This run uses the ASAP7 PDK with modified .lib files. The gates' delay, capacitance and power values were changed, so the results differ from those of the original ASAP7. The other PDK files (.lef, .gds, wire RC) are unchanged.

[src/rtl/uart_tx_fifo.sv]
// rtl/uart_tx_fifo.sv - transmit FIFO and start/data launcher for the UART transmitter
//
// Bytes pushed from the bus side are queued in a circular buffer and handed
// one at a time to the transmitter, which holds tx_data/tx_start stable until
// the byte has been accepted (tx_busy) and completed (tx_done).
//
// Ports:
//   clk, rst          clock, synchronous active-high reset
//   wr_en, wr_data    push interface
//   full, empty       FIFO status (count == DEPTH / count == 0)
//   count             entries stored, 0..DEPTH
//   overflow, clr_ovf sticky dropped-push flag and its clear
//   tx_data, tx_start registered byte and start request to the transmitter
//   tx_busy, tx_done  transmitter status / stop-bit-complete pulse
//   idle              FIFO empty and launcher idle
module uart_tx_fifo #(
    parameter int DEPTH  = 16,
    parameter int ADDR_W = $clog2(DEPTH)
) (
    input  logic              clk,
    input  logic              rst,
    input  logic              wr_en,
    input  logic [7:0]        wr_data,
    output logic              full,
    output logic              empty,
    output logic [ADDR_W:0]   count,
    output logic              overflow,
    input  logic              clr_ovf,
    output logic [7:0]        tx_data,
    output logic              tx_start,
    input  logic              tx_busy,
    input  logic              tx_done,
    output logic              idle
);

    typedef enum logic [1:0] {
        IDLE = 2'd0,
        REQ  = 2'd1,
        WAIT = 2'd2
    } state_t;

    localparam logic [ADDR_W:0] FULL_COUNT = (ADDR_W + 1)'(DEPTH);

    state_t            state;
    state_t            next_state;
    logic [7:0]        mem [DEPTH];
    logic [ADDR_W-1:0] wr_ptr;
    logic [ADDR_W-1:0] rd_ptr;
    logic              push;
    logic              drop;
    logic              pop;
    logic              tx_start_d;

    assign full  = (count == FULL_COUNT);
    assign empty = (count == '0);
    assign idle  = empty && (state == IDLE);

    // full is taken from the registered count, so a push to a full FIFO is
    // dropped even when a pop frees a slot in the same cycle.
    assign push = wr_en && !full;
    assign drop = wr_en && full;

    always_comb begin
        next_state = state;
        pop        = 1'b0;
        tx_start_d = 1'b0;
        case (state)
            IDLE: begin
                if (!empty) begin
                    pop        = 1'b1;
                    tx_start_d = 1'b1;
                    next_state = REQ;
                end
            end
            REQ: begin
                // The transmitter may take up to a bit period to notice start,
                // so the request is held until it reports busy.
                if (tx_busy) begin
                    next_state = WAIT;
                end else begin
                    tx_start_d = 1'b1;
                end
            end
            WAIT: begin
                if (tx_done) begin
                    next_state = IDLE;
                end
            end
            default: begin
                next_state = IDLE;
            end
        endcase
    end

    always_ff @(posedge clk) begin
        if (rst) begin
            state    <= IDLE;
            wr_ptr   <= '0;
            rd_ptr   <= '0;
            count    <= '0;
            overflow <= 1'b0;
            tx_start <= 1'b0;
            tx_data  <= 8'h00;
        end else begin
            state    <= next_state;
            tx_start <= tx_start_d;
            if (push) begin
                wr_ptr <= wr_ptr + 1'b1;
            end
            // tx_data only ever changes here, so it stays put through WAIT
            // while the transmitter samples data bits live.
            if (pop) begin
                tx_data <= mem[rd_ptr];
                rd_ptr  <= rd_ptr + 1'b1;
            end
            case ({push, pop})
                2'b10:   count <= count + 1'b1;
                2'b01:   count <= count - 1'b1;
                default: count <= count;
            endcase
            // A dropped push wins over a simultaneous clear.
            if (drop) begin
                overflow <= 1'b1;
            end else if (clr_ovf) begin
                overflow <= 1'b0;
            end
        end
    end

    always_ff @(posedge clk) begin
        if (push && !rst) begin
            mem[wr_ptr] <= wr_data;
        end
    end

endmodule

[config.mk]
export PLATFORM = asap7
export DESIGN_NAME = uart_tx_fifo
export DESIGN_NICKNAME = d
export VERILOG_FILES = /design/src/rtl/uart_tx_fifo.sv
export SDC_FILE = /design/constraint.sdc
export NUM_CORES = 1
export LEC_CHECK = 0
export ABC_CLOCK_PERIOD_IN_PS = 420
export BUFFER_PORTS_ARGS = -buffer_cell BUFx3_ASAP7_75t_R
export CORE_MARGIN = 2
export CORE_UTILIZATION = 56
export CORNER = WC
export CTS_CLUSTER_DIAMETER = 50
export DETAILED_ROUTE_END_ITERATION = 7
export PLACE_DENSITY_LB_ADDON = 0.1
export SLEW_MARGIN = 25
export SYNTH_ARGS = -nofsm -noshare
export SYNTH_HDL_FRONTEND = slang
export SYNTH_SLANG_ARGS = --single-unit
export TNS_END_PERCENT = 5
export WC_NLDM_LIB_FILES = /design/modified/asap7sc7p5t_AO_RVT_SS_nldm_211120.lib /design/modified/asap7sc7p5t_INVBUF_RVT_SS_nldm_220122.lib /design/modified/asap7sc7p5t_OA_RVT_SS_nldm_211120.lib /design/modified/asap7sc7p5t_SIMPLE_RVT_SS_nldm_211120.lib /design/modified/asap7sc7p5t_SEQ_RVT_SS_nldm_220123.lib
[constraint.sdc]
# times in ps, capacitances in fF
create_clock -name clk -period 420 [get_ports clk]
set_clock_uncertainty 15 [all_clocks]
set_input_delay 21 -clock clk [delete_from_list [all_inputs] [get_ports clk]]
set_output_delay 21 -clock clk [all_outputs]
set_load 1 [all_outputs]
[asap7_excerpts/config.mk]
# Some lines of asap7/config.mk
# The design's config.mk overrides what is set with ?=.
export DONT_USE_CELLS          = *x1p*_ASAP7* *xp*_ASAP7*
export DONT_USE_CELLS          += SDF* ICG*
export IO_PLACER_H             ?= M4
export IO_PLACER_V             ?= M5
export MIN_ROUTING_LAYER       ?= M2
export MIN_CLK_ROUTING_LAYER   ?= M4
export MAX_ROUTING_LAYER       ?= M7
[asap7_excerpts/tech.lef]
# Some lines of asap7/lef/asap7_tech_1x_201209.lef
LAYER M1
  TYPE ROUTING ;
  DIRECTION VERTICAL ;
  PITCH 0.036 ;
  WIDTH 0.018 ;
END M1
LAYER M2
  TYPE ROUTING ;
  DIRECTION HORIZONTAL ;
  WIDTH 0.018 ;
  PITCH 0.045 0.036 ;
END M2
LAYER M3
  TYPE ROUTING ;
  DIRECTION VERTICAL ;
  PITCH 0.036 ;
  WIDTH 0.018 ;
END M3
LAYER M4
  TYPE ROUTING ;
  DIRECTION HORIZONTAL ;
  PITCH 0.048 ;
  WIDTH 0.024 ;
END M4
LAYER M5
  TYPE ROUTING ;
  DIRECTION VERTICAL ;
  PITCH 0.048 ;
  WIDTH 0.024 ;
END M5
LAYER M6
  TYPE ROUTING ;
  DIRECTION HORIZONTAL ;
  PITCH 0.064 ;
  WIDTH 0.032 ;
END M6
LAYER M7
  TYPE ROUTING ;
  DIRECTION VERTICAL ;
  PITCH 0.064 ;
  WIDTH 0.032 ;
  TYPE ROUTING ;
  DIRECTION VERTICAL ;
END M7
# Some lines of asap7/lef/asap7sc7p5t_28_R_1x_220121a.lef
SITE asap7sc7p5t
  CLASS CORE ;
  SIZE 0.054 BY 0.270 ;
END asap7sc7p5t
[asap7_excerpts/setRC.tcl]
# Some lines of asap7/setRC.tcl
# Resistance in kohm and capacitance in fF, per um of wire. Final timing uses extracted values instead.
set_layer_rc -layer M2 -resistance 4.62311E-02 -capacitance 1.84542E-01
set_layer_rc -layer M3 -resistance 3.63251E-02 -capacitance 1.53955E-01
set_layer_rc -layer M4 -resistance 2.03083E-02 -capacitance 1.89434E-01
set_layer_rc -layer M5 -resistance 1.93005E-02 -capacitance 1.71593E-01
set_layer_rc -layer M6 -resistance 1.18619E-02 -capacitance 1.76146E-01
set_layer_rc -layer M7 -resistance 1.25311E-02 -capacitance 1.47030E-01
set_wire_rc -signal -resistance 3.23151E-02 -capacitance 1.73323E-01
set_wire_rc -clock -resistance 5.13971E-02 -capacitance 1.44549E-01
[asap7_excerpts/modified/cells.lib]
/* modified .lib: these are not the original PDK's values */
/* Excerpt of the modified library that the flow read. Cells: for some kinds of gate, the type with
   the most total area after synthesis of run 1. Some cells of the worst setup path after layout of
   run 1 are included. Delay tables are given for some arcs of that path, cut to the rows and
   columns near its slews and loads. Where several tables fit an arc's edges, the slowest sets its
   delay; tables that set no delay on this path are left out. Further tables are examples, with
   their first few index points only. All files have the units and conditions of the first.
   Everything else is left out. */
/* /design/modified/asap7sc7p5t_AO_RVT_SS_nldm_211120.lib (modified) */
library (asap7sc7p5t_AO_RVT_SS_nldm_211120) {
  delay_model : table_lookup;
  capacitive_load_unit (1,ff);
  leakage_power_unit : "1pW";
  time_unit : "1ps";
  voltage_unit : "1V";
  nom_voltage : 0.63;
  lu_table_template (delay_template_7x7_x1) {
    variable_1 : input_net_transition;
    variable_2 : total_output_net_capacitance;
  }
  power_lut_template (power_template_7x7_x1) {
    variable_1 : input_transition_time;
    variable_2 : total_output_net_capacitance;
  }
  cell (AO21x1_ASAP7_75t_R) {
    area : 0.08748;
    leakage_power () {
      value : 1436.01;
    }
    pin (Y) {
      direction : output;
      function : "(A1 * A2) + (B)";
      timing () {
        related_pin : "A1";
        timing_sense : positive_unate;
        timing_type : combinational;
        cell_rise (delay_template_7x7_x1) {
          index_1 ("5, 10");
          index_2 ("0.72, 1.44, 2.88");
          values ( \
            "15.4542, 18.7427, 24.8015", \
            "16.245, 19.5355, 25.5934" \
          );
        }
      }
      internal_power () {
        related_pin : "B";
        when : "(!A1 * !A2)";
        rise_power (power_template_7x7_x1) {
          index_1 ("5, 10");
          index_2 ("0.72, 1.44, 2.88");
          values ( \
            "0.0553202, 0.0571349, 0.0585218", \
            "0.0537177, 0.0556027, 0.0571206" \
          );
        }
      }
    }
    pin (A1) {
      direction : input;
      capacitance : 0.746034;
    }
    pin (A2) {
      direction : input;
      capacitance : 0.765965;
    }
    pin (B) {
      direction : input;
      capacitance : 0.767254;
    }
  }
}
/* /design/modified/asap7sc7p5t_INVBUF_RVT_SS_nldm_220122.lib (modified) */
library (asap7sc7p5t_INVBUF_RVT_SS_nldm_211120) {
  lu_table_template (delay_template_7x7_x1) {
    variable_1 : input_net_transition;
    variable_2 : total_output_net_capacitance;
  }
  cell (BUFx2_ASAP7_75t_R) {
    area : 0.0729;
    leakage_power () {
      value : 1961.34;
    }
    pin (Y) {
      direction : output;
      function : "A";
      timing () {
        related_pin : "A";
        timing_sense : positive_unate;
        timing_type : combinational;
        cell_rise (delay_template_7x7_x1) {
          index_1 ("5, 10");
          index_2 ("1.44, 2.88, 5.76");
          values ( \
            "14.1561, 17.2288, 22.8319", \
            "15.2564, 18.3428, 23.8883" \
          );
        }
      }
    }
    pin (A) {
      direction : input;
      capacitance : 0.673645;
    }
  }
  cell (INVx1_ASAP7_75t_R) {
    area : 0.04374;
    leakage_power () {
      value : 1018.31;
    }
    pin (Y) {
      direction : output;
      function : "!A";
      timing () {
        related_pin : "A";
        timing_sense : negative_unate;
        timing_type : combinational;
        cell_fall (delay_template_7x7_x1) {
          index_1 ("20, 40, 80");
          index_2 ("1.44, 2.88, 5.76");
          values ( \
            "15.019, 21.1051, 33.2508", \
            "20.4741, 27.7741, 39.9091", \
            "28.0618, 38.3042, 53.3693" \
          );
        }
      }
    }
    pin (A) {
      direction : input;
      capacitance : 0.798697;
    }
  }
}
/* /design/modified/asap7sc7p5t_OA_RVT_SS_nldm_211120.lib (modified) */
library (asap7sc7p5t_OA_RVT_SS_nldm_211120) {
  lu_table_template (delay_template_7x7_x1) {
    variable_1 : input_net_transition;
    variable_2 : total_output_net_capacitance;
  }
  cell (OA211x2_ASAP7_75t_R) {
    area : 0.11664;
    leakage_power () {
      value : 2603.88;
    }
    pin (Y) {
      direction : output;
      function : "(A1 * B * C) + (A2 * B * C)";
    }
    pin (A1) {
      direction : input;
      capacitance : 0.624475;
    }
    pin (A2) {
      direction : input;
      capacitance : 0.664336;
    }
    pin (B) {
      direction : input;
      capacitance : 0.50362;
    }
    pin (C) {
      direction : input;
      capacitance : 0.517715;
    }
  }
  cell (OA21x2_ASAP7_75t_R) {
    area : 0.10206;
    pin (Y) {
      direction : output;
      function : "(A1 * B) + (A2 * B)";
      timing () {
        related_pin : "A1";
        timing_sense : positive_unate;
        timing_type : combinational;
        cell_fall (delay_template_7x7_x1) {
          index_1 ("10, 20");
          index_2 ("1.44, 2.88");
          values ( \
            "41.352, 47.1727", \
            "43.8765, 49.7146" \
          );
        }
      }
    }
    pin (A1) {
      direction : input;
      capacitance : 0.707947;
    }
    pin (A2) {
      direction : input;
      capacitance : 0.749235;
    }
    pin (B) {
      direction : input;
      capacitance : 0.733619;
    }
  }
}
/* /design/modified/asap7sc7p5t_SIMPLE_RVT_SS_nldm_211120.lib (modified) */
library (asap7sc7p5t_SIMPLE_RVT_SS_nldm_211120) {
  lu_table_template (delay_template_7x7_x1) {
    variable_1 : input_net_transition;
    variable_2 : total_output_net_capacitance;
  }
  power_lut_template (power_template_7x7_x1) {
    variable_1 : input_transition_time;
    variable_2 : total_output_net_capacitance;
  }
  cell (AND3x1_ASAP7_75t_R) {
    area : 0.08748;
    leakage_power () {
      value : 1266.55;
    }
    pin (Y) {
      direction : output;
      function : "(A * B * C)";
    }
    pin (A) {
      direction : input;
      capacitance : 0.801055;
    }
    pin (B) {
      direction : input;
      capacitance : 0.746254;
    }
    pin (C) {
      direction : input;
      capacitance : 0.745101;
    }
  }
  cell (AND5x2_ASAP7_75t_R) {
    area : 0.2916;
    pin (Y) {
      direction : output;
      function : "(A * B * C * D * E)";
      timing () {
        related_pin : "E";
        timing_sense : positive_unate;
        timing_type : combinational;
        cell_rise (delay_template_7x7_x1) {
          index_1 ("20, 40, 80");
          index_2 ("5.76, 11.52, 23.04");
          values ( \
            "72.6872, 92.1481, 127.857", \
            "76.3611, 95.771, 131.516", \
            "82.1669, 101.696, 137.437" \
          );
        }
      }
    }
    pin (A) {
      direction : input;
      capacitance : 1.35899;
    }
    pin (B) {
      direction : input;
      capacitance : 1.29225;
    }
    pin (C) {
      direction : input;
      capacitance : 1.33198;
    }
    pin (D) {
      direction : input;
      capacitance : 1.2877;
    }
    pin (E) {
      direction : input;
      capacitance : 1.26738;
    }
  }
  cell (FAx1_ASAP7_75t_R) {
    area : 0.20412;
    leakage_power () {
      value : 2730.37;
    }
    pin (CON) {
      direction : output;
      function : "(!A * !B) + (!A * !CI) + (!B * !CI)";
      timing () {
        related_pin : "A";
        timing_sense : negative_unate;
        timing_type : combinational;
        when : "(B * !CI)";
        cell_rise (delay_template_7x7_x1) {
          index_1 ("5, 10, 20");
          index_2 ("1.44, 2.88, 5.76");
          values ( \
            "26.8164, 39.7064, 65.4307", \
            "28.0231, 40.9439, 66.6753", \
            "30.1426, 43.0513, 68.8161" \
          );
        }
      }
    }
    pin (SN) {
      direction : output;
      function : "(A * B * !CI) + (A * !B * CI) + (!A * B * CI) + (!A * !B * !CI)";
    }
    pin (A) {
      direction : input;
      capacitance : 2.3708;
    }
    pin (B) {
      direction : input;
      capacitance : 2.59408;
    }
    pin (CI) {
      direction : input;
      capacitance : 1.9685;
    }
  }
  cell (NAND2x1_ASAP7_75t_R) {
    area : 0.08748;
    leakage_power () {
      value : 693.532;
    }
    pin (Y) {
      direction : output;
      function : "(!A) + (!B)";
      timing () {
        related_pin : "A";
        timing_sense : negative_unate;
        timing_type : combinational;
        cell_rise (delay_template_7x7_x1) {
          index_1 ("5, 10");
          index_2 ("0.72, 1.44, 2.88");
          values ( \
            "10.1145, 13.3216, 19.6008", \
            "11.2254, 14.4601, 20.7654" \
          );
        }
      }
      internal_power () {
        related_pin : "B";
        rise_power (power_template_7x7_x1) {
          index_1 ("5, 10");
          index_2 ("0.72, 1.44");
          values ( \
            "0.165672, 0.170854", \
            "0.158868, 0.165357" \
          );
        }
      }
    }
    pin (A) {
      direction : input;
      capacitance : 1.06363;
    }
    pin (B) {
      direction : input;
      capacitance : 1.06311;
    }
  }
  cell (NOR2x1_ASAP7_75t_R) {
    area : 0.08748;
    leakage_power () {
      value : 973.822;
    }
    pin (Y) {
      direction : output;
      function : "(!A * !B)";
    }
    pin (A) {
      direction : input;
      capacitance : 1.21286;
    }
    pin (B) {
      direction : input;
      capacitance : 1.23279;
    }
  }
  cell (NOR2x2_ASAP7_75t_R) {
    area : 0.1458;
    pin (Y) {
      direction : output;
      function : "(!A * !B)";
      timing () {
        related_pin : "B";
        timing_sense : negative_unate;
        timing_type : combinational;
        cell_fall (delay_template_7x7_x1) {
          index_1 ("20, 40");
          index_2 ("1.44, 2.88");
          values ( \
            "17.172, 21.3667", \
            "22.8404, 28.5896" \
          );
        }
      }
    }
    pin (A) {
      direction : input;
      capacitance : 2.33507;
    }
    pin (B) {
      direction : input;
      capacitance : 2.48611;
    }
  }
  cell (OR3x1_ASAP7_75t_R) {
    area : 0.08748;
    leakage_power () {
      value : 1442.09;
    }
    pin (Y) {
      direction : output;
      function : "(A) + (B) + (C)";
    }
    pin (A) {
      direction : input;
      capacitance : 0.7359;
    }
    pin (B) {
      direction : input;
      capacitance : 0.68461;
    }
    pin (C) {
      direction : input;
      capacitance : 0.685308;
    }
  }
  cell (OR5x1_ASAP7_75t_R) {
    area : 0.11664;
    pin (Y) {
      direction : output;
      function : "(A) + (B) + (C) + (D) + (E)";
      timing () {
        related_pin : "E";
        timing_sense : positive_unate;
        timing_type : combinational;
        cell_fall (delay_template_7x7_x1) {
          index_1 ("20, 40");
          index_2 ("1.44, 2.88");
          values ( \
            "60.596, 68.9782", \
            "62.9057, 71.3101" \
          );
        }
      }
    }
    pin (A) {
      direction : input;
      capacitance : 0.647298;
    }
    pin (B) {
      direction : input;
      capacitance : 0.58255;
    }
    pin (C) {
      direction : input;
      capacitance : 0.58048;
    }
    pin (D) {
      direction : input;
      capacitance : 0.582195;
    }
    pin (E) {
      direction : input;
      capacitance : 0.632038;
    }
  }
  cell (XNOR2x2_ASAP7_75t_R) {
    area : 0.16038;
    leakage_power () {
      value : 3083.16;
    }
    pin (Y) {
      direction : output;
      function : "(A * B) + (!A * !B)";
      timing () {
        related_pin : "A";
        timing_sense : positive_unate;
        timing_type : combinational;
        when : "B";
        cell_rise (delay_template_7x7_x1) {
          index_1 ("5, 10, 20");
          index_2 ("1.44, 2.88, 5.76");
          values ( \
            "28.6811, 33.9741, 43.1197", \
            "29.8713, 35.1663, 44.3127", \
            "32.2173, 37.5026, 46.6518" \
          );
        }
      }
    }
    pin (A) {
      direction : input;
      capacitance : 1.0285;
    }
    pin (B) {
      direction : input;
      capacitance : 0.979022;
    }
  }
}
/* /design/modified/asap7sc7p5t_SEQ_RVT_SS_nldm_220123.lib (modified) */
library (asap7sc7p5t_SEQ_RVT_SS_nldm_220123) {
  lu_table_template (delay_template_7x7) {
    variable_1 : input_net_transition;
    variable_2 : total_output_net_capacitance;
  }
  power_lut_template (passive_power_template_7x1) {
    variable_1 : input_transition_time;
  }
  cell (DFFHQNx1_ASAP7_75t_R) {
    area : 0.2916;
    leakage_power () {
      value : 2801.93;
    }
    pin (QN) {
      direction : output;
      function : "IQN";
      timing () {
        related_pin : "CLK";
        timing_sense : non_unate;
        timing_type : rising_edge;
        cell_rise (delay_template_7x7) {
          index_1 ("5, 10, 20, 40");
          index_2 ("2.88, 5.76, 11.52");
          values ( \
            "56.0995, 69.3995, 93.3389", \
            "57.2383, 70.5361, 94.4773", \
            "59.5508, 72.8538, 96.79", \
            "63.8335, 77.1341, 101.073" \
          );
        }
      }
    }
    pin (CLK) {
      direction : input;
      capacitance : 0.464504;
      internal_power () {
        when : "(!D * !QN)";
        fall_power (passive_power_template_7x1) {
          index_1 ("5, 10");
          values ( \
            "0.514484, 0.512087" \
          );
        }
      }
    }
    pin (D) {
      direction : input;
      capacitance : 0.545715;
    }
    ff (IQN,IQNN) {
      clocked_on : "CLK";
      next_state : "!D";
    }
  }
}
Results with the modified .lib:
After elaboration in Yosys (flattened, before gate mapping)
Memories as Yosys holds them, arrays and structs flattened. A register that Yosys moved wholly into a read port is not among the register bits.
Index checks and enable logic that the tools add are counted.
{"block": "word_totals", "regBits": 17, "ramBits": 128, "inputBits": 14, "out_inout_bits": 18, "wordCells": 43, "n_memories": 1}
{"block": "op_classes", "add_sub_neg": 4, "eq_ne": 8, "mux": 13, "reduce_logical": 11}
{"memory": "mem", "words": 16, "width": 8, "rd": 1, "rd_ports_with_merged_regs": 1, "write_ports": 1, "line": "46", "rtl": "logic [7:0] mem [DEPTH];"}
{"operator": "one-hot mux 5 bit (2 select lines)", "count": 1}
{"operator": "adder 4 x 1 -> 4 bit, second input constant", "count": 2}
{"operator": "two-way mux 1 bit", "count": 7}
{"operator": "two-way mux 2 bit", "count": 3}
{"operator": "!= test 2 bit, second input constant", "count": 3}
{"operator": "one-hot mux 2 bit (3 select lines)", "count": 1}
{"operator": "adder 5 x 1 -> 5 bit, second input constant", "count": 1}
{"operator": "== test 5 bit, second input constant", "count": 1}
{"operator": "zero test 5 bit", "count": 1}
{"operator": "subtractor 5 x 1 -> 5 bit, second input constant", "count": 1}
{"operator": "== test 2 x 1 -> 1 bit, second input constant", "count": 2}
{"operator": "== test 2 bit, second input constant", "count": 2}
{"operator": "logical AND 1 bit", "count": 4}
{"operator": "nonzero test 2 bit", "count": 2}
{"operator": "AND reduction 3 bit", "count": 1}
{"operator": "zero test 1 bit", "count": 2}
{"operator": "zero test 2 bit", "count": 1}
{"operator": "one-hot mux 1 bit (2 select lines)", "count": 1}

Depth between registers and ports, before layout
Gate-level depths: netlist of run 1.
{"block": "logic_depth", "word_depth": 6, "depth_mapped": 10, "ltp_nobuf": 8}

Worst setup path before layout of run 1
OpenSTA, ideal clock, no wires.
{"block": "synth_path", "kind": "register to register", "startpoint": "register count[1]", "endpoint": "register count[2]", "setup_ps": 18.0, "arrival_ps": 417.2, "required_ps": 387.0, "slack_ps": -30.3, "stages_incl_launch_ff": 10, "path_buffers": 1, "period_less_slack_ps": 450.3, "path_cell_list": "DFFHQNx1 AND4x1 AO21x1 BUFx2 AND2x2 FAx1 INVx1 AND3x1 OA21x2 OA21x2"}
{"block": "synth_between", "elab_chain_len": 5, "word_cells_on_any_way": 12, "classes_between": "add/sub (2); eq/ne (3); mux (3); reduce/logical (4)"}
{"item": "from (decl)", "line": "26", "rtl": "output logic [ADDR_W:0] count,"}
{"item": "from (signal assigned)", "line": "117", "rtl": "2'b10: count <= count + 1'b1;"}
{"item": "from (signal assigned)", "line": "118", "rtl": "2'b01: count <= count - 1'b1;"}
{"item": "from (signal assigned)", "line": "119", "rtl": "default: count <= count;"}
{"item": "zero test 5 bit or == test 5 bit (tied branches)", "line": "55, 54"}
{"item": "two-way mux 1 bit or zero test 1 bit (tied branches)", "line": "69, 60"}
{"item": "two-way mux 1 bit or logical AND 1 bit (tied branches)", "line": "67, 60"}
{"item": "== test 2 x 1 -> 1 bit or == test 2 bit (tied branches)", "line": "116", "rtl": "case ({push, pop})"}
{"item": "one-hot mux 5 bit (2 select lines) or nonzero test 2 bit (tied branches)"}
Several ways; a longest one is shown, not always the timed one.
A chain may end at the register's enable or synchronous reset.

Worst setup path in the final report of run 1
{"block": "layout_path", "startpoint": "register count[3]", "endpoint": "register count[4]"}
The elaborated chain is that of the path after synthesis.

Use of the excerpt's cells after synthesis of run 1
{"cell": "DFFHQNx1", "count": 153, "area_um2": 44.615}
{"cell": "AO21x1", "count": 92, "area_um2": 8.048}
{"cell": "NAND2x1", "count": 92, "area_um2": 8.048}
{"cell": "NOR2x1", "count": 88, "area_um2": 7.698}
{"cell": "OA211x2", "count": 65, "area_um2": 7.582}
{"cell": "OA21x2", "count": 45, "area_um2": 4.593}
{"cell": "BUFx2", "count": 60, "area_um2": 4.374}
{"cell": "INVx1", "count": 93, "area_um2": 4.068}
{"cell": "OR3x1", "count": 37, "area_um2": 3.237}
{"cell": "AND3x1", "count": 31, "area_um2": 2.712}
{"cell": "XNOR2x2", "count": 6, "area_um2": 0.962}
{"cell": "OR5x1", "count": 4, "area_um2": 0.467}
{"cell": "AND5x2", "count": 1, "area_um2": 0.292}
{"cell": "FAx1", "count": 1, "area_um2": 0.204}
{"cell": "NOR2x2", "count": 1, "area_um2": 0.146}
{"cell": "other types (15)", "count": 81, "area_um2": 9.390}
{"cell": "all cells", "count": 850, "area_um2": 106.434}

Cell delays on the worst setup path of the routed design of run 1
Loads are pin plus wire capacitance. Wire resistance can move a delay away from a plain table lookup.
{"block": "layout_launch", "kind": "register to register", "launch_clock_arrival_ps": 74.7}
{"cell": "DFFHQNx1", "pins": "CLK to QN", "edge_in_out": "rise to rise", "input_wire_delay_ps": 0.0, "input_slew_ps": 13.1, "fanout": 4, "load_fF": 3.85, "arc_delay_ps": 62.4}
{"cell": "AND5x2", "pins": "E to Y", "edge_in_out": "rise to rise", "input_wire_delay_ps": 0.3, "input_slew_ps": 46.4, "fanout": 2, "load_fF": 3.37, "arc_delay_ps": 69.1}
{"cell": "NOR2x2", "pins": "B to Y", "edge_in_out": "rise to fall", "input_wire_delay_ps": 0.4, "input_slew_ps": 36.4, "fanout": 2, "load_fF": 2.53, "arc_delay_ps": 25.9}
{"cell": "AND2x4", "pins": "B to Y", "edge_in_out": "fall to fall", "input_wire_delay_ps": 0.3, "input_slew_ps": 28.5, "fanout": 1, "load_fF": 2.86, "arc_delay_ps": 33.1}
{"cell": "FAx1", "pins": "A to CON", "edge_in_out": "fall to rise", "input_wire_delay_ps": 0.4, "input_slew_ps": 14.2, "fanout": 3, "load_fF": 2.85, "arc_delay_ps": 41.4}
{"cell": "INVx1", "pins": "A to Y", "edge_in_out": "rise to fall", "input_wire_delay_ps": 0.3, "input_slew_ps": 78.8, "fanout": 2, "load_fF": 1.54, "arc_delay_ps": 28.5}
{"cell": "OR5x1", "pins": "E to Y", "edge_in_out": "fall to fall", "input_wire_delay_ps": 0.1, "input_slew_ps": 30.3, "fanout": 2, "load_fF": 2.24, "arc_delay_ps": 66.3}
{"cell": "AND3x1", "pins": "C to Y", "edge_in_out": "fall to fall", "input_wire_delay_ps": 0.2, "input_slew_ps": 32.9, "fanout": 1, "load_fF": 0.93, "arc_delay_ps": 30.9}
{"cell": "OA21x2", "pins": "A1 to Y", "edge_in_out": "fall to fall", "input_wire_delay_ps": 0.1, "input_slew_ps": 14.0, "fanout": 1, "load_fF": 0.61, "arc_delay_ps": 39.0}
{"block": "layout_path_end", "arrival_ps": 473.4, "required_ps": 476.4, "slack_ps": 3.0}

Results with the modified .lib:
==> results.yml, run 1 <==
critical_path:
  arrival_ps: 473
  r2r-start: "count[3]"
  crit_path_end_kind: "flip-flop"
  worst_setup_path_start_kind: "flip-flop"
  reg2reg_setup_slack_ps: 3
  cp_max_fo: 4
  r2r_cells: 8
  worstPathRequired_ps: 476
  critical_path_class: "reg -> reg"
  r2r_end: "count[4]"
clock_network:
  clock_sinks: 153
  clockBufferDepth: 2
  cts_root_buffer: "BUFx4"
  cts_buffers: 17
  cts.repair.resized: 0
  clkTransAtPathRegs_ps: 16
  insertion_delay_ps: 76
  h-tree-depth: 4
  cts_tree: "done"
pwr:
  switchingPower_uw: 476
  p_clk_share_pct: 20.3
  p_seq_share_pct: 44.1
  vdd_drop_max_mv: 3.92
  p_leak_uw: 1.42
  finalPower_uw: 1340
  intPower_uw: 861
  sw_frac_of_total_pct: 35.6
  power_frac_comb_pct: 35.5
  pwr_density_cell_nw_per_um2: 11300
synth:
  syn_area_um2: 106
  synth_nets: 865
  syn_inst: 850
  synthArstFlopShare_pct: 0
  yosysTopAreaCellShare_pct: 41.9
  ys_types: 30
  ys_seq_area_share_pct: 41.9
  yosysWarnings: 1
  synth_area_leader_cell: "DFFHQNx1"
  synthTopCellsByArea: "DFFHQNx1, AO21x1, NAND2x1"
  synth-seq-cells: 153
  syn_avg_cell_area_um2: 0.125
  postSynth.topFlopCell: "DFFHQNx1"
floorplan:
  core-area_um2: 185
  die_area_um2: 316
  die_x_um: 17.8
  rows: 50
  die_h_um: 17.8
  num_io_pins: 32
  initial_core_util_pct: 57.5
min_path:
  hold_end: "mem[9][3]"
  min_path_cells: 4
  hold_path_class: "in -> reg"
  min_from: "wr_data[3]"
routing:
  wl_per_cell_um: 2.25
  first_pass_iters: 4
  vias_per_cell: 7.41
  vias: 7558
  wl_mm: 2.29
  drtIter0Drc: 156
  drc: 0
  postRouteAntennaNets: 0
sta:
  fin_ws_ps: 3.01
  setup_viol: 0
  hold_violations: 0
  tightest_slew_ps: 140
  period_needed_ps: 417
  post-route-period-util_pct: 99.3
  timing.fmax_mhz: 2400
  whs_ps: 6.75
  drv_slew: 0
  slew_headroom_pct: 56.2
global_route:
  gr-usage-all-layers_pct: 8.72
  grt_max_degree: 63
  grt_pass1_vias: 6737
  gr-total-overflow: 0
  grt_pass1_wl_mm: 3.55
final_layout:
  utilization_pct: 63.8
  stdcell_count: 1020
  fillers: 938
  drive_above_1_share_pct: 31.0
  syn_to_final_growth_pct: 11.1
  diodes: 0
  nets: 922
place:
  portBuffers: 31
  dp_hpwl_mm: 1.45
  pre_cts_ws_ps: 5.19
  place.gp.congestion: 0.575
  placedCellCount: 945
outcome:
  status: "completed"
flow_run:
  maxCapViolCount: 0
## critical path, cell delays in order (launching register included)
cell and delay, ps:
DFFHQNx1 62, AND5x2 69, NOR2x2 26, AND2x4 33
FAx1 41, INVx1 29, OR5x1 66, AND3x1 31
OA21x2 39
## kinds of logic (layout without fill, tap and decap cells)
logic type / Yosys count / after routing / synth area share, %
simple gates: 301 / 301 / 25.8
compound gates: 224 / 224 / 22.2
buf+inv: 165 / 235 / 8.95
flops: 153 / 153 / 41.9
xor+xnor: 6 / 6 / 0.904
fa+ha+maj: 1 / 1 / 0.192
## cell usage after synthesis, types with 2 or more instances
cell type,instances
OR2x2,2
OR3x1,37
OA31x2,8
NOR2x1,88
INVx1,93
AND4x1,10
XNOR2x2,6
OAI21x1,9
AO21x1,92
AOI21x1,3
NOR3x1,2
OA211x2,65
NAND2x1,92
OR4x1,19
AND3x1,31
DFFHQNx1,153
AND2x4,2
OA21x2,45
BUFx3,10
OR5x1,4
BUFx2,60
AND2x2,11
## flip-flops by register name, indices dropped and copies added, names as in the netlist
register  flops
overflow      1
tx_start      1
rd_ptr        4
wr_ptr        4
tx_data       8
state         2
count         5
mem         128
## placed cells by master (no fill, tap or decap), types with 6 or more instances in the layout
cell / count
NOR2x1: 88
BUFx3: 32
AND2x2: 10
BUFx2: 74
AND4x1: 9
OR4x1: 19
DFFHQNx1: 152
AO21x1: 92
INVx1: 93
OA211x2: 65
XNOR2x2: 6
OA21x2: 45
AND3x1: 31
NAND2x1: 92
OR3x1: 37
OA31x2: 8
BUFx10: 16
OAI21x1: 9
## through the flow
stage          instance area [µm²]  TNS, ps
5_1_grt                        118    -1.28
4_1_cts                        118        0
3_5_place_dp                   110        0
3_3_place_gp                   110        0
2_1_floorplan                  107    -42.4
6_report                       118        0
## metal layers
metal  GRT usage (%)  vias up  wire (µm)
M7                 0        -          0
M4              1.95       33        235
M5              2.18        0         41
M6                 0        0          0
M3              17.5      435       1110
M1                 -     2952          -
M2              20.7     4138        903
## area by class of cell
cell class	count	area, µm²	share of cell area, %
multi-input cells	532	52.4	44.3
flip-flops and latches	153	44.6	37.8
repair buffers	109	8.89	7.52
clock buffers	23	4.56	3.86
inverters	94	4.13	3.49
well taps	100	2.92	2.47
clock inverters	9	0.685	0.580
## power groups by stage
stage               combinational [µW]  clock [µW]  sequential (µW)
floorplan                          397           0              591
global placement                   456           0              599
detailed placement                 463           0              599
CTS                                471         274              591
global route                       496         286              594
finish                             476         272              591
## worst max path at each step
stage / slack [ps] / from / to
after global routing: -1 / count[3] / count[4]
after CTS: 4 / count[3] / count[4]
after floorplan: -22 / count[2] / count[4]
after global placement: 17 / count[3] / count[4]
after detailed placement: 5 / count[3] / count[4]
final: 3 / count[3] / count[4]
## timing repair
action,in CTS,in global routing
hold buffers,40,1
setup endpoints to repair,0,1
setup buffers,0,2
hold endpoints to repair,119,1
Note: power is estimated with default switching activity, not from simulation.
==> run 2: changes to the inputs <==
--- a/config.mk
+++ b/config.mk
@@ -7,8 +7,10 @@
 export LEC_CHECK = 0
 export ABC_CLOCK_PERIOD_IN_PS = 420
 export BUFFER_PORTS_ARGS = -buffer_cell BUFx3_ASAP7_75t_R
+export CELL_PAD_IN_SITES_DETAIL_PLACEMENT = 2
+export CELL_PAD_IN_SITES_GLOBAL_PLACEMENT = 2
 export CORE_MARGIN = 2
-export CORE_UTILIZATION = 56
+export CORE_UTILIZATION = 37
 export CORNER = WC
 export CTS_CLUSTER_DIAMETER = 50
 export DETAILED_ROUTE_END_ITERATION = 7
Results with the modified .lib:
==> results.yml, run 2 (same netlist as run 1, synthesis figures left out) <==
routing:
  vias: 7513
  vias_per_cell: 7.17
  m2_length_mm: 1.11
  wl_per_cell_um: 2.52
  postRouteAntennaNets: 0
  drc: 0
  wl_mm: 2.64
  m3_length_mm: 1.36
  routed-wl-m4_um: 126
  first_pass_iters: 4
  drtIter0Drc: 175
clock_network:
  clkTransAtPathRegs_ps: 18
  cts_buffers: 17
  clockBufferDepth: 2
  cts_tree: "done"
  cts_root_buffer: "BUFx4"
  clock_sinks: 153
  insertion_delay_ps: 77
  cts.repair.resized: 0
  h-tree-depth: 4
floorplan:
  initial_core_util_pct: 37.6
  die_area_um2: 439
  rows: 62
  die_x_um: 21.0
  die_h_um: 21.0
  num_io_pins: 32
  core-area_um2: 283
critical_path:
  r2r-start: "count[3]"
  critical_path_class: "reg -> reg"
  arrival_ps: 465
  cp_max_fo: 4
  crit_slowest_cell: "AND5x2"
  r2r_end: "count[4]"
  cp_top_family: "simple AND/OR/NAND/NOR gates"
  path_buf_inv: 1
  worst_setup_path_start_kind: "flip-flop"
  crit_path_end_kind: "flip-flop"
  r2r_cells: 8
  cp-startpoint: "count[3]"
  worstPathRequired_ps: 474
  crit_chain: "AND5x2 > NOR2x2 > AND2x4 > FAx1 > INVx1 > OR5x1 > AND3x1 > OA21x2"
  reg2reg_setup_slack_ps: 8
  crit_path_max_incr_delay_ps: 70
  crit_end: "count[4]"
  path_depth: 8
final_layout:
  largest_registers: "mem: 128 flops, tx_data: 8 flops, count: 5 flops"
  final_cell_area_um2: 119
  largest_reg_flops: 128
  top_register: "mem"
  layout_commonest_cell: "DFFHQNx1"
  final_cell_mix: "DFFHQNx1, INVx1, AO21x1, NAND2x1, NOR2x1"
  nets: 926
  fillers: 1734
  syn_to_final_growth_pct: 12.1
  diodes: 0
  drive_above_1_share_pct: 31.3
min_path:
  hold_path_class: "in -> reg"
global_route:
  gr-usage-all-layers_pct: 7.30
  grt_pass1_wl_mm: 4.02
  gr-total-overflow: 0
  grt_pass1_vias: 7418
  grt_max_degree: 46
pwr:
  finalPower_uw: 1350
  switchingPower_uw: 482
  p_leak_uw: 1.43
  pwr_density_cell_nw_per_um2: 11300
  p_seq_share_pct: 43.9
  p_clk_share_pct: 21.0
  intPower_uw: 868
  sw_frac_of_total_pct: 35.6
  power_frac_comb_pct: 35.1
  vdd_drop_max_mv: 4.06
flow_run:
  maxCapViolCount: 0
sta:
  period_needed_ps: 412
  post-route-period-util_pct: 98.0
  hold_violations: 0
  drv_slew: 0
  slew_headroom_pct: 61.2
  fin_setup_tns_ps: 0
  timing.fmax_mhz: 2430
  tightest_slew_ps: 124
  setup_viol: 0
  rsz0062_at_grt: "false"
place:
  place.gp.congestion: 0.559
  dpl_cell_area_um2: 111
  portBuffers: 31
  dp_hpwl_mm: 1.79
outcome:
  status: "completed"
-- run 2: changes by cell type in the layout (fill, tap and decap cells not counted), sizes merged --
cell  previous run  this run
BUF            132       138
INV            103       101
-- run 2: routing by layer --
layer  part of all wire [%]  global-route usage [%]  vias up
M4                      4.8                    1.44       34
M6                        0                       0        0
M2                       42                    16.5     4263
M5                      1.4                    1.32        0
M7                        0                       0        -
M1                        -                       -     2960
M3                       52                    15.8      256
-- run 2: tightest hold or removal path: cells and delay by family --
kind | cells | cell delay, ps
AO/OA/AOI/OAI | 1 | 39
buffers and inverters | 3 | 47
-- run 2: what timing repair did --
item / CTS / global route
cloned: 0 / 0
pin swaps: 0 / 1
hold endpoints to repair: 118 / 0
setup buffers: 1 / 2
hold buffers: 40 / 0
endpoints found under the setup margin: 1 / 21
-- run 2: area by class of cell --
class,instances,area [µm²],area share (%)
clock inverters,7,0.525,0.440
inverters,94,4.13,3.46
flip-flops and latches,153,44.6,37.4
repair buffers,113,9.11,7.63
multi-input cells,532,52.4,43.9
well taps,124,3.62,3.03
clock buffers,25,4.96,4.15
-- run 2: worst min path at each step --
| stage | to | cells after the start | startpoint |
|---|---|---|---|
| after floorplan | count[3] | 1 | rst |
| after global placement | count[3] | 2 | rst |
| after detailed placement | count[3] | 2 | rst |
| after CTS | mem[9][7] | 4 | wr_data[7] |
| after global routing | mem[14][1] | 4 | wr_data[1] |
| final | mem[14][1] | 4 | wr_data[1] |
-- run 2: power by group through the flow --
| stage | sequential [µW] | combinational, µW | clock, µW |
|---|---|---|---|
| after global routing | 597 | 499 | 296 |
| after detailed placement | 603 | 467 | 0 |
| after global placement | 601 | 459 | 0 |
| after CTS | 595 | 476 | 286 |
| final | 593 | 474 | 284 |
| after floorplan | 591 | 397 | 0 |
-- run 2: metrics by stage --
stage / hold slack (ps) / worst slack, ps / util [%] / std cells
3_3_place_gp: 21.3 / 18.6 / 39.1 / 973
2_1_floorplan: 0.250 / -22.2 / - / 850
3_5_place_dp: 21.8 / 1.60 / 39.1 / 973
4_1_cts: 2.27 / 10.2 / 42.1 / 1046
5_1_grt: 1.19 / 3.55 / 42.2 / 1048
6_report: 4.38 / 8.48 / 42.2 / 1048
==> run 3: changes to the inputs <==
--- a/config.mk
+++ b/config.mk
@@ -14,7 +14,7 @@
 export CORNER = WC
 export CTS_CLUSTER_DIAMETER = 50
 export DETAILED_ROUTE_END_ITERATION = 7
-export PLACE_DENSITY_LB_ADDON = 0.1
+export PLACE_DENSITY_LB_ADDON = 0.3
 export SLEW_MARGIN = 25
 export SYNTH_ARGS = -nofsm -noshare
 export SYNTH_HDL_FRONTEND = slang
Results with the modified .lib:
==> results.yml, run 3 (same netlist as run 1, synthesis figures left out) <==
outcome:
  status: "completed"
sta:
  period_needed_ps: 420
  drv_slew: 0
  slew_headroom_pct: 60.1
  tightest_slew_ps: 128
  hold_violations: 0
  post-route-period-util_pct: 100
  fin_ws_ps: 0.198
  setup_viol: 0
  timing.fmax_mhz: 2380
  fin_setup_tns_ps: 0
floorplan:
  die_x_um: 21.0
  num_io_pins: 32
  die_area_um2: 439
  rows: 62
  die_h_um: 21.0
  initial_core_util_pct: 37.6
  core-area_um2: 283
global_route:
  grt_max_degree: 38
  grt_pass1_vias: 7488
  gr-total-overflow: 0
  grt_pass1_wl_mm: 4.12
  gr-usage-all-layers_pct: 7.48
routing:
  drtIter0Drc: 156
  vias: 7589
  drc: 0
  vias_per_cell: 7.24
  first_pass_iters: 2
  wl_mm: 2.70
  postRouteAntennaNets: 0
  wl_per_cell_um: 2.58
place:
  place.gp.congestion: 0.547
  dp_hpwl_mm: 1.77
  portBuffers: 31
  pre_cts_ws_ps: 1.77
min_path:
  hold_path_class: "in -> reg"
critical_path:
  cp_max_fo: 4
  critical_path_class: "reg -> reg"
  worst_setup_path_start_kind: "flip-flop"
  arrival_ps: 472
  worstPathRequired_ps: 473
  crit_path_end_kind: "flip-flop"
final_layout:
  diodes: 0
  final_cell_mix: "DFFHQNx1, INVx1, AO21x1, NAND2x1, NOR2x1"
  largest_reg_flops: 128
  layout_commonest_cell: "DFFHQNx1"
  largest_registers: "mem: 128 flops, tx_data: 8 flops, count: 5 flops"
  drive_above_1_share_pct: 31.4
  utilization_pct: 41.9
  nets: 927
  syn_to_final_growth_pct: 11.4
  top_register: "mem"
flow_run:
  maxCapViolCount: 0
clock_network:
  clockBufferDepth: 2
  clkTransAtPathRegs_ps: 17
  h-tree-depth: 4
  cts_tree: "done"
  cts_buffers: 17
  insertion_delay_ps: 76
  clock_sinks: 153
  cts_root_buffer: "BUFx4"
pwr:
  p_leak_uw: 1.41
  pwr_density_cell_nw_per_um2: 11300
  vdd_drop_max_mv: 3.43
[run 3: through the flow]
step | total power, µW | cell area, µm² | hold WS [ps] | cells
5_1_grt | 1380 | 119 | 0.929 | 1048
3_5_place_dp | 1070 | 110 | 20.7 | 973
3_3_place_gp | 1060 | 110 | 21.3 | 973
4_1_cts | 1340 | 118 | 0.109 | 1043
6_report | 1330 | 119 | 0.985 | 1048
2_1_floorplan | 988 | 107 | 0.250 | 850
[run 3: layout make-up]
cell class | count | area (µm²)
Clock buffer | 20 | 3.95
Fill cell | 1731 | 164
Clock inverter | 11 | 0.816
Timing Repair Buffer | 114 | 9.01
Multi-Input combinational cell | 532 | 52.4
Tap cell | 124 | 3.62
Inverter | 94 | 4.13
Sequential cell | 153 | 44.6
[run 3: timing repair]
item / 4_1_cts / 5_1_grt
endpoints found under the hold margin: 119 / 1
gates resized for setup: 0 / 1
setup buffers: 0 / 4
hold buffers: 39 / 1
setup endpoints to repair: 0 / 54
[run 3: power breakdown]
part / switching, µW / leakage (µW) / internal, µW
Sequential: 63.1 / 0.425 / 530
Clock: 150 / 0.102 / 111
Combinational: 273 / 0.888 / 207
[run 3: final timing paths]
check	cells after the start	slack (ps)	end	start
setup / recovery	8	0.2	count[4]	count[0]
hold / removal	5	1	mem[13][7]	wr_data[7]
setup reg to reg	8	0.2	count[4]	count[0]
hold reg to reg	1	42	mem[13][3]	mem[13][3]
[run 3: metal layers]
metal / up-vias / share of wire, % / wire length [µm] / global-route usage (%)
M4: 33 / 5.7 / 154 / 1.74
M7: - / 0 / 0 / 0
M6: 0 / 0 / 0 / 0
M1: 2961 / - / - / -
M2: 4349 / 42 / 1120 / 16.9
M3: 246 / 51 / 1370 / 15.9
M5: 0 / 1.9 / 50 / 1.62
[run 3: worst max-delay path, stage by stage (launching register included)]
cell and delay, ps:
DFFHQNx1 63, AND5x2 64, NOR2x2 26, AND2x4 33, FAx1 40, INVx1 30, OR5x1 66, AND3x1 31
OA21x2 40
